## src/rtl/alu_issue_unit.sv

```systemverilog
// alu_issue_unit
// Issues one instruction at a time to an external 4-bit ALU. Operands come
// from a 4 x 4-bit register file, or from an immediate for the B operand.
// The ALU inputs are held for SETTLE_CYCLES so its ripple logic can settle.
// The ALU result is then captured, written back to the register file and
// offered on a valid/ready result port.
//
// state | meaning
// IDLE  | ready for an instruction; operands are sampled on accept
// EXEC  | ALU inputs held, settle counter running
// RESP  | result presented, waiting for res_ready
module alu_issue_unit #(
    parameter int SETTLE_CYCLES = 2  // legal range 1..15
) (
    input  logic       clk,
    input  logic       reset,
    input  logic       instr_valid,
    output logic       instr_ready,
    input  logic [2:0] instr_op,
    input  logic [1:0] instr_rd,
    input  logic [1:0] instr_ra,
    input  logic [1:0] instr_rb,
    input  logic       instr_imm_en,
    input  logic [3:0] instr_imm,
    output logic [3:0] alu_a,
    output logic [3:0] alu_b,
    output logic [2:0] alu_ctrl,
    input  logic [3:0] alu_s,
    output logic       res_valid,
    input  logic       res_ready,
    output logic [3:0] res_data,
    output logic       res_zero,
    output logic [1:0] res_rd,
    input  logic [1:0] dbg_addr,
    output logic [3:0] dbg_data
);

    typedef enum logic [1:0] {
        IDLE = 2'd0,
        EXEC = 2'd1,
        RESP = 2'd2
    } state_t;

    localparam logic [3:0] SETTLE_LOAD = 4'(SETTLE_CYCLES);
    // Reset value of the control output is the ADD code.
    localparam logic [2:0] CTRL_RESET  = 3'b010;

    state_t     state;
    state_t     state_next;
    logic [3:0] settle_cnt;
    logic [1:0] rd_q;
    logic [3:0] rf [4];

    logic accept;
    logic capture;
    logic res_done;

    assign accept   = instr_valid && (state == IDLE);
    // Capture on the edge where the down-counter would reach zero.
    assign capture  = (state == EXEC) && (settle_cnt == 4'd1);
    assign res_done = (state == RESP) && res_ready;

    // State register.
    always_ff @(posedge clk or posedge reset) begin
        if (reset) begin
            state <= IDLE;
        end else begin
            state <= state_next;
        end
    end

    // Next-state logic.
    always_comb begin
        state_next = state;
        case (state)
            IDLE: begin
                if (accept) begin
                    state_next = EXEC;
                end
            end
            EXEC: begin
                if (capture) begin
                    state_next = RESP;
                end
            end
            RESP: begin
                if (res_done) begin
                    state_next = IDLE;
                end
            end
            default: state_next = IDLE;
        endcase
    end

    // Handshake outputs decoded from state; they are mutually exclusive by construction.
    always_comb begin
        instr_ready = 1'b0;
        res_valid   = 1'b0;
        case (state)
            IDLE:    instr_ready = 1'b1;
            RESP:    res_valid   = 1'b1;
            default: begin
                instr_ready = 1'b0;
                res_valid   = 1'b0;
            end
        endcase
    end

    // ALU operand/control registers, loaded only on accept and held otherwise.
    always_ff @(posedge clk or posedge reset) begin
        if (reset) begin
            alu_a    <= 4'd0;
            alu_b    <= 4'd0;
            alu_ctrl <= CTRL_RESET;
            rd_q     <= 2'd0;
        end else if (accept) begin
            alu_a    <= rf[instr_ra];
            alu_b    <= instr_imm_en ? instr_imm : rf[instr_rb];
            alu_ctrl <= instr_op;
            rd_q     <= instr_rd;
        end
    end

    // Settle timer: loaded on accept, counts down while in EXEC.
    always_ff @(posedge clk or posedge reset) begin
        if (reset) begin
            settle_cnt <= 4'd0;
        end else if (accept) begin
            settle_cnt <= SETTLE_LOAD;
        end else if ((state == EXEC) && !capture) begin
            settle_cnt <= settle_cnt - 4'd1;
        end
    end

    // Result registers, captured once per instruction and held through RESP.
    always_ff @(posedge clk or posedge reset) begin
        if (reset) begin
            res_data <= 4'd0;
            res_zero <= 1'b1;
            res_rd   <= 2'd0;
        end else if (capture) begin
            res_data <= alu_s;
            res_zero <= (alu_s == 4'd0);
            res_rd   <= rd_q;
        end
    end

    // Register file write-back on the capture edge; reset clears every entry.
    always_ff @(posedge clk or posedge reset) begin
        if (reset) begin
            for (int i = 0; i < 4; i++) begin
                rf[i] <= 4'd0;
            end
        end else if (capture) begin
            rf[rd_q] <= alu_s;
        end
    end

    assign dbg_data = rf[dbg_addr];

endmodule

```

## config.mk

```make
export PLATFORM = ihp-sg13g2
export DESIGN_NAME = alu_issue_unit
export DESIGN_NICKNAME = d
export VERILOG_FILES = /design/src/rtl/alu_issue_unit.sv
export SDC_FILE = /design/constraint.sdc
export NUM_CORES = 1
export LEC_CHECK = 0
export BUFFER_PORTS_ARGS = -buffer_cell sg13g2_buf_1
export CORE_MARGIN = 25
export CORE_UTILIZATION = 54
export DETAILED_ROUTE_END_ITERATION = 12
export GPL_TIMING_DRIVEN = 0
export PLACE_DENSITY = 0.85
export SLEW_MARGIN = 30
export SYNTH_ARGS = -nofsm -noshare
export SYNTH_HDL_FRONTEND = slang
export SYNTH_SLANG_ARGS = --single-unit
```

## constraint.sdc

```tcl
create_clock -name clk -period 1.3 [get_ports clk]
set_input_delay 0.065 -clock clk [delete_from_list [all_inputs] [get_ports clk]]
set_output_delay 0.065 -clock clk [all_outputs]
set_load 0.005 [all_outputs]
```

==> results.cfg, run 1 <==
[final_layout]
fill_cells = 293
register_area_sq_um = 2060
synthToLayoutAreaGrowth_pct = 17.2
drive_above_1_share = 0.0946
finalNetCount = 242
num_antenna_cells = 0
multiInputGateArea_sq_um = 1490

[clock_tree]
htreeDepth = 3
cts-root-buf = buf_4
path_clk_slew_ps = 40
cts_num_sinks = 42
clk_latency_ps = 230
cts_buffer_depth = 2
cts_tree = done
cts_made_buffers = 9

[synth]
yosysTopAreaCellShare = 0.568
ys_top_cells_by_area = dfrbpq_1 57%, mux2_1 18%, mux4_1 8.4%
synth-compound-area-share = 0.0471
syn_area_sq_um = 3620
synth_comb_area_leader = multiplexers
yosysSeqAreaShare = 0.568
synth-seq-cells = 42
synth_mux_area_frac = 0.276
synth_cells = 148
synthSimpleGateAreaFrac = 0.0792
synth.yosys.warnings = 1
synth_common_cells = 42 x dfrbpq_1, 35 x mux2_1, 9 x o21ai_1
syn_area_per_cell_sq_um = 24.5
synth.distinct_cells = 24
yosysMostFrequentCell = dfrbpq_1
synth_top_area_cell = dfrbpq_1
synth_fp_nets = 172
synth_xor_xnor_area_share = 0.00802
ys.flop_type = dfrbpq_1

[route]
first_iter_violations = 115
dr.pass1.iters = 4
route.final.wire_length_um = 6880
vias = 1379
wl_per_cell_um = 31.0
vias_per_cell = 6.21
drc = 0
ant_nets = 0

[die]
die_height_um = 132
die_area_sq_um = 17400
io_pins = 48
tap_cells = 0
rows = 21
start_util = 0.562
die_x_um = 132
core-area_sq_um = 6440

[critical_path]
crit_fanout = 7
cp_top_family = simple AND/OR/NAND/NOR gates
crit_chain = nand2b_2 -> nor4_2 -> nand3b_1 -> buf_4 -> mux2_2
critPathCaptureType = flip-flop
cp.arrival_ps = 1330
required_ps = 1410
criticalPathCategory = flip-flop to flip-flop
reg2reg_slack_ps = 80
start_kind = flip-flop
slowest_delay_ps = 330
critPathBufInv = 1
cp_slowest_cell = nor4_2

[placement]
dp_hpwl_um = 5440
io_buffers = 45
pre_cts_ws_ps = -58.9
gp_congestion = 0.540

[timing]
skew_ps = 4.99
hold_viol = 0
setup_viol = 0
drv_fanout = 0
layout_setup_ws_ps = 83.6
period_share = 0.936
drv_slew = 0
rsz0062_at_grt = false
fmax_ghz = 0.822
maxSlewHeadroom = 0.859
fin_crit_ps = 1220
tightest_slew_ps = 353

[global_routing]
metal2_usage = 0.141
antenna_found_initial = 0
grt_max_degree = 9
grt_pass1_vias = 1469
grt_pass1_wl_um = 10500
metal4_usage = 0
grt_usage = 0.0560
grt.overflow.total = 0
use_metal3 = 0.0890
busiest_layer = Metal2

[power_and_ir_drop]
leakagePower_nw = 167
p_total_w = 0.00476
powerDensity_nw_per_um2 = 1120
ir_drop_uv = 5560

[hold_path]
holdCritPathClass = input pin to flip-flop

[outcome]
status = completed

[run]
maxCapViolCount = 0
## path summary, 6_finish.rpt
path | startpoint | endpoint | cells past startpoint
hold reg to reg | alu_ctrl[1] | alu_ctrl[1] | 2
hold / removal | instr_rd[1] | rd_q[1] | 2
setup / recovery | state[1] | rf[9] | 5
setup reg to reg | state[1] | rf[9] | 5
min in group asynchronous | reset | rf[2] | 3
max in group asynchronous | reset | res_data[3] | 5
## report_power, final
group	internal [W]	switching [W]	total, W
logic	0.000766	0.000455	0.00122
clock network	0.000268	0.000296	0.000564
registers	0.00263	0.000342	0.00298
## repair_timing
| action | CTS | global route |
|---|---|---|
| resized for setup | 0 | 1 |
| setup buffers | 3 | 0 |
| hold buffers | 1 | 0 |
| setup endpoints to repair | 12 | 11 |
| pin swaps | 3 | 1 |
| endpoints found under the hold margin | 1 | 0 |
## kinds of logic (layout without fill, tap and decap cells)
family / Yosys count / count (layout)
AND/OR/NAND/NOR: 29 / 29
AO/OA/AOI/OAI: 18 / 18
XOR/XNOR: 2 / 2
multiplexers: 46 / 46
buffers and inverters: 11 / 85
flip-flops: 42 / 42
## area by class of cell
class	count	share of cell area
timing repair buffer	59	0.108
inverter	4	0.00513
multi-input combinational	95	0.350
sequential	42	0.485
clock buffer	9	0.0308
clock inverter	6	0.00770
buffer	7	0.0128
## through the flow
step	instance area (sq um)	setup TNS [ps]	hold WS (ps)	std cells	util
2_1_floorplan	3620	0	146	148	-
3_3_place_gp	3950	0	211	193	0.613
3_5_place_dp	4020	-368	218	203	0.624
4_1_cts	4240	0	14.5	222	0.659
5_1_grt	4240	0	8.16	222	0.659
6_report	4240	0	22.5	222	0.659
## registers in the layout, indices dropped and copies added, names as in the netlist
name and cells:
res_rd 2, rf 16, alu_ctrl 3, state 2
res_data 4, alu_a 4, rd_q 2, res_zero 1
settle_cnt 4, alu_b 4
## placed cells by master, fill, tap and decap left out, types with 2 or more instances in the layout
cell,n
buf_1,60
dfrbpq_1,41
mux2_1,35
buf_4,12
inv_1,10
o21ai_1,9
mux4_1,8
nand2_1,5
nor2b_1,5
a21oi_1,5
nor2_1,4
a22oi_1,4
nand2b_1,3
mux2_2,3
buf_2,2
nor4_1,2
xor2_1,2
and2_1,2
nand3b_1,2
## layer usage
layer	vias to the layer above	part of all wire	wire length, um
Metal5	-	0	0
Metal4	0	0.018	126
Metal3	21	0.45	3090
Metal2	629	0.53	3670
Metal1	729	-	-
Power figures use the tool's default switching activity.
==> inputs of run 2 (changes only) <==
--- a/config.mk
+++ b/config.mk
@@ -8,6 +8,7 @@
 export BUFFER_PORTS_ARGS = -buffer_cell sg13g2_buf_1
 export CORE_MARGIN = 25
 export CORE_UTILIZATION = 54
+export CTS_BUF_LIST = sg13g2_buf_16
 export DETAILED_ROUTE_END_ITERATION = 12
 export GPL_TIMING_DRIVEN = 0
 export PLACE_DENSITY = 0.85
==> results.cfg, run 2 (synthesized netlist as in run 1, its figures left out) <==
[outcome]
status = completed

[route]
wl_metal2_um = 3870
route.final.wire_length_um = 7130
wl_metal4_um = 131
wl_metal3_um = 3120
vias_per_cell = 6.20
vias = 1395
dr.pass1.iters = 5
top_layer_used = Metal4
wl_per_cell_um = 31.7
first_iter_violations = 143
ant_nets = 0
drc = 0

[placement]
dpl.cell_count = 203
gp_congestion = 0.540
dp_hpwl_um = 5440
io_buffers = 45
pre_cts_ws_ps = -58.9

[clock_tree]
cts_made_buffers = 9
path_clk_slew_ps = 20
htreeDepth = 3
cts_num_sinks = 42
cts-root-buf = buf_16
cts_buffer_depth = 2
clk_latency_ps = 160
ctsHoldBuffers = 0
cts_tree = done

[timing]
setup_viol = 0
fmax_ghz = 0.826
layout_setup_ws_ps = 88.8
drv_slew = 0
period_share = 0.932
fin_tns_setup_ps = 0
tightest_slew_ps = 245
skew_ps = 4.30
hold_viol = 0
drv_fanout = 0
fin_crit_ps = 1210
maxSlewHeadroom = 0.902

[global_routing]
antenna_found_initial = 0
grt_pass1_wl_um = 10800
grt_usage = 0.0571
grt_pass1_vias = 1505
grt.overflow.total = 0
grt_max_degree = 9

[critical_path]
rr_endpoint = rf[14]
reg2reg_slack_ps = 90
criticalPathCategory = flip-flop to flip-flop
crit_chain = nand2b_2 -> or4_2 -> buf_2 -> or3_1 -> buf_2 -> mux2_1
r2r_start = state[1]
required_ps = 1340
slowest_delay_ps = 220
crit_top_cell = buf_2
r2r_cells = 6
start_kind = flip-flop
cp.arrival_ps = 1250
crit_fanout = 8
critPathCaptureType = flip-flop
cp_slowest_cell = or4_2

[final_layout]
fill_cells = 256
multiInputGateArea_sq_um = 1490
synthToLayoutAreaGrowth_pct = 25.3
top_register = rf
layout.cells.non_filler = 225
largest_register_ffs = 16
finalNetCount = 245
mostFrequentLayoutCell = buf_1
final_cell_mix = 63 x buf_1, 41 x dfrbpq_1, 35 x mux2_1
num_antenna_cells = 0
drive_above_1_share = 0.0978
register_area_sq_um = 2060

[die]
tap_cells = 0
core-area_sq_um = 6440
die_area_sq_um = 17400
start_util = 0.562
rows = 21
io_pins = 48
die_height_um = 132
die_x_um = 132

[run]
maxCapViolCount = 0

[hold_path]
hold_depth = 2
hold_end = alu_ctrl[1]
holdCritPathClass = input pin to flip-flop
min-delay-start = instr_op[1]

[power_and_ir_drop]
leakagePower_nw = 161
ir_drop_uv = 14600
powerDensity_nw_per_um2 = 1250
==> run 2: cell count changes in the layout (fill, tap and decap cells not counted), sizes merged <==
cell and delta:
buf +4, dlygate4sd3 -1
==> run 2: what timing repair did <==
action | CTS | global route
setup endpoints to repair | 11 | 14
gates resized for setup | 0 | 1
setup buffers | 4 | 3
pin swaps | 3 | 1
==> run 2: through the flow <==
stage	total power (W)	hold slack (ps)	utilization	cell area [sq um]
4_1_cts	0.00569	48.8	0.700	4510
6_report	0.00567	52.3	0.704	4540
2_1_floorplan	0.00374	146	-	3620
3_5_place_dp	0.00423	218	0.624	4020
5_1_grt	0.00593	56.9	0.704	4540
3_3_place_gp	0.00412	211	0.613	3950
==> run 2: report_power, final <==
part	total [W]	switching (W)	internal, W
clock network	0.00143	0.000414	0.00102
logic	0.00124	0.000469	0.000774
registers	0.00299	0.000348	0.00264
==> run 2: critical path, delay by kind of cell (launching register included) <==
family	cells	cell delay (ps)
multiplexers	1	140
flip-flops	1	180
AND/OR/NAND/NOR	3	520
buffers and inverters	2	250
==> run 2: metal layers <==
layer,track usage,vias up
Metal1,-,737
Metal2,0.144,641
Metal3,0.0894,17
Metal4,0.000789,0
Metal5,0,-
==> run 2: worst max-delay path by stage <==
stage,start,endpoint,slack [ps]
6_report,state[1],rf[14],90
3_5_place_dp,settle_cnt[0],rf[9],-60
3_3_place_gp,settle_cnt[0],rf[9],20
4_1_cts,settle_cnt[0],rf[12],60
2_1_floorplan,settle_cnt[0],rf[9],180
5_1_grt,state[0],alu_b[3],-2
==> run 2: cell type report <==
type / instances / share of cell area
Sequential cell: 42 / 0.454
Clock inverter: 6 / 0.00720
Buffer: 7 / 0.0120
Clock buffer: 9 / 0.0900
Inverter: 4 / 0.00480
Timing Repair Buffer: 62 / 0.104
Multi-Input combinational cell: 95 / 0.328
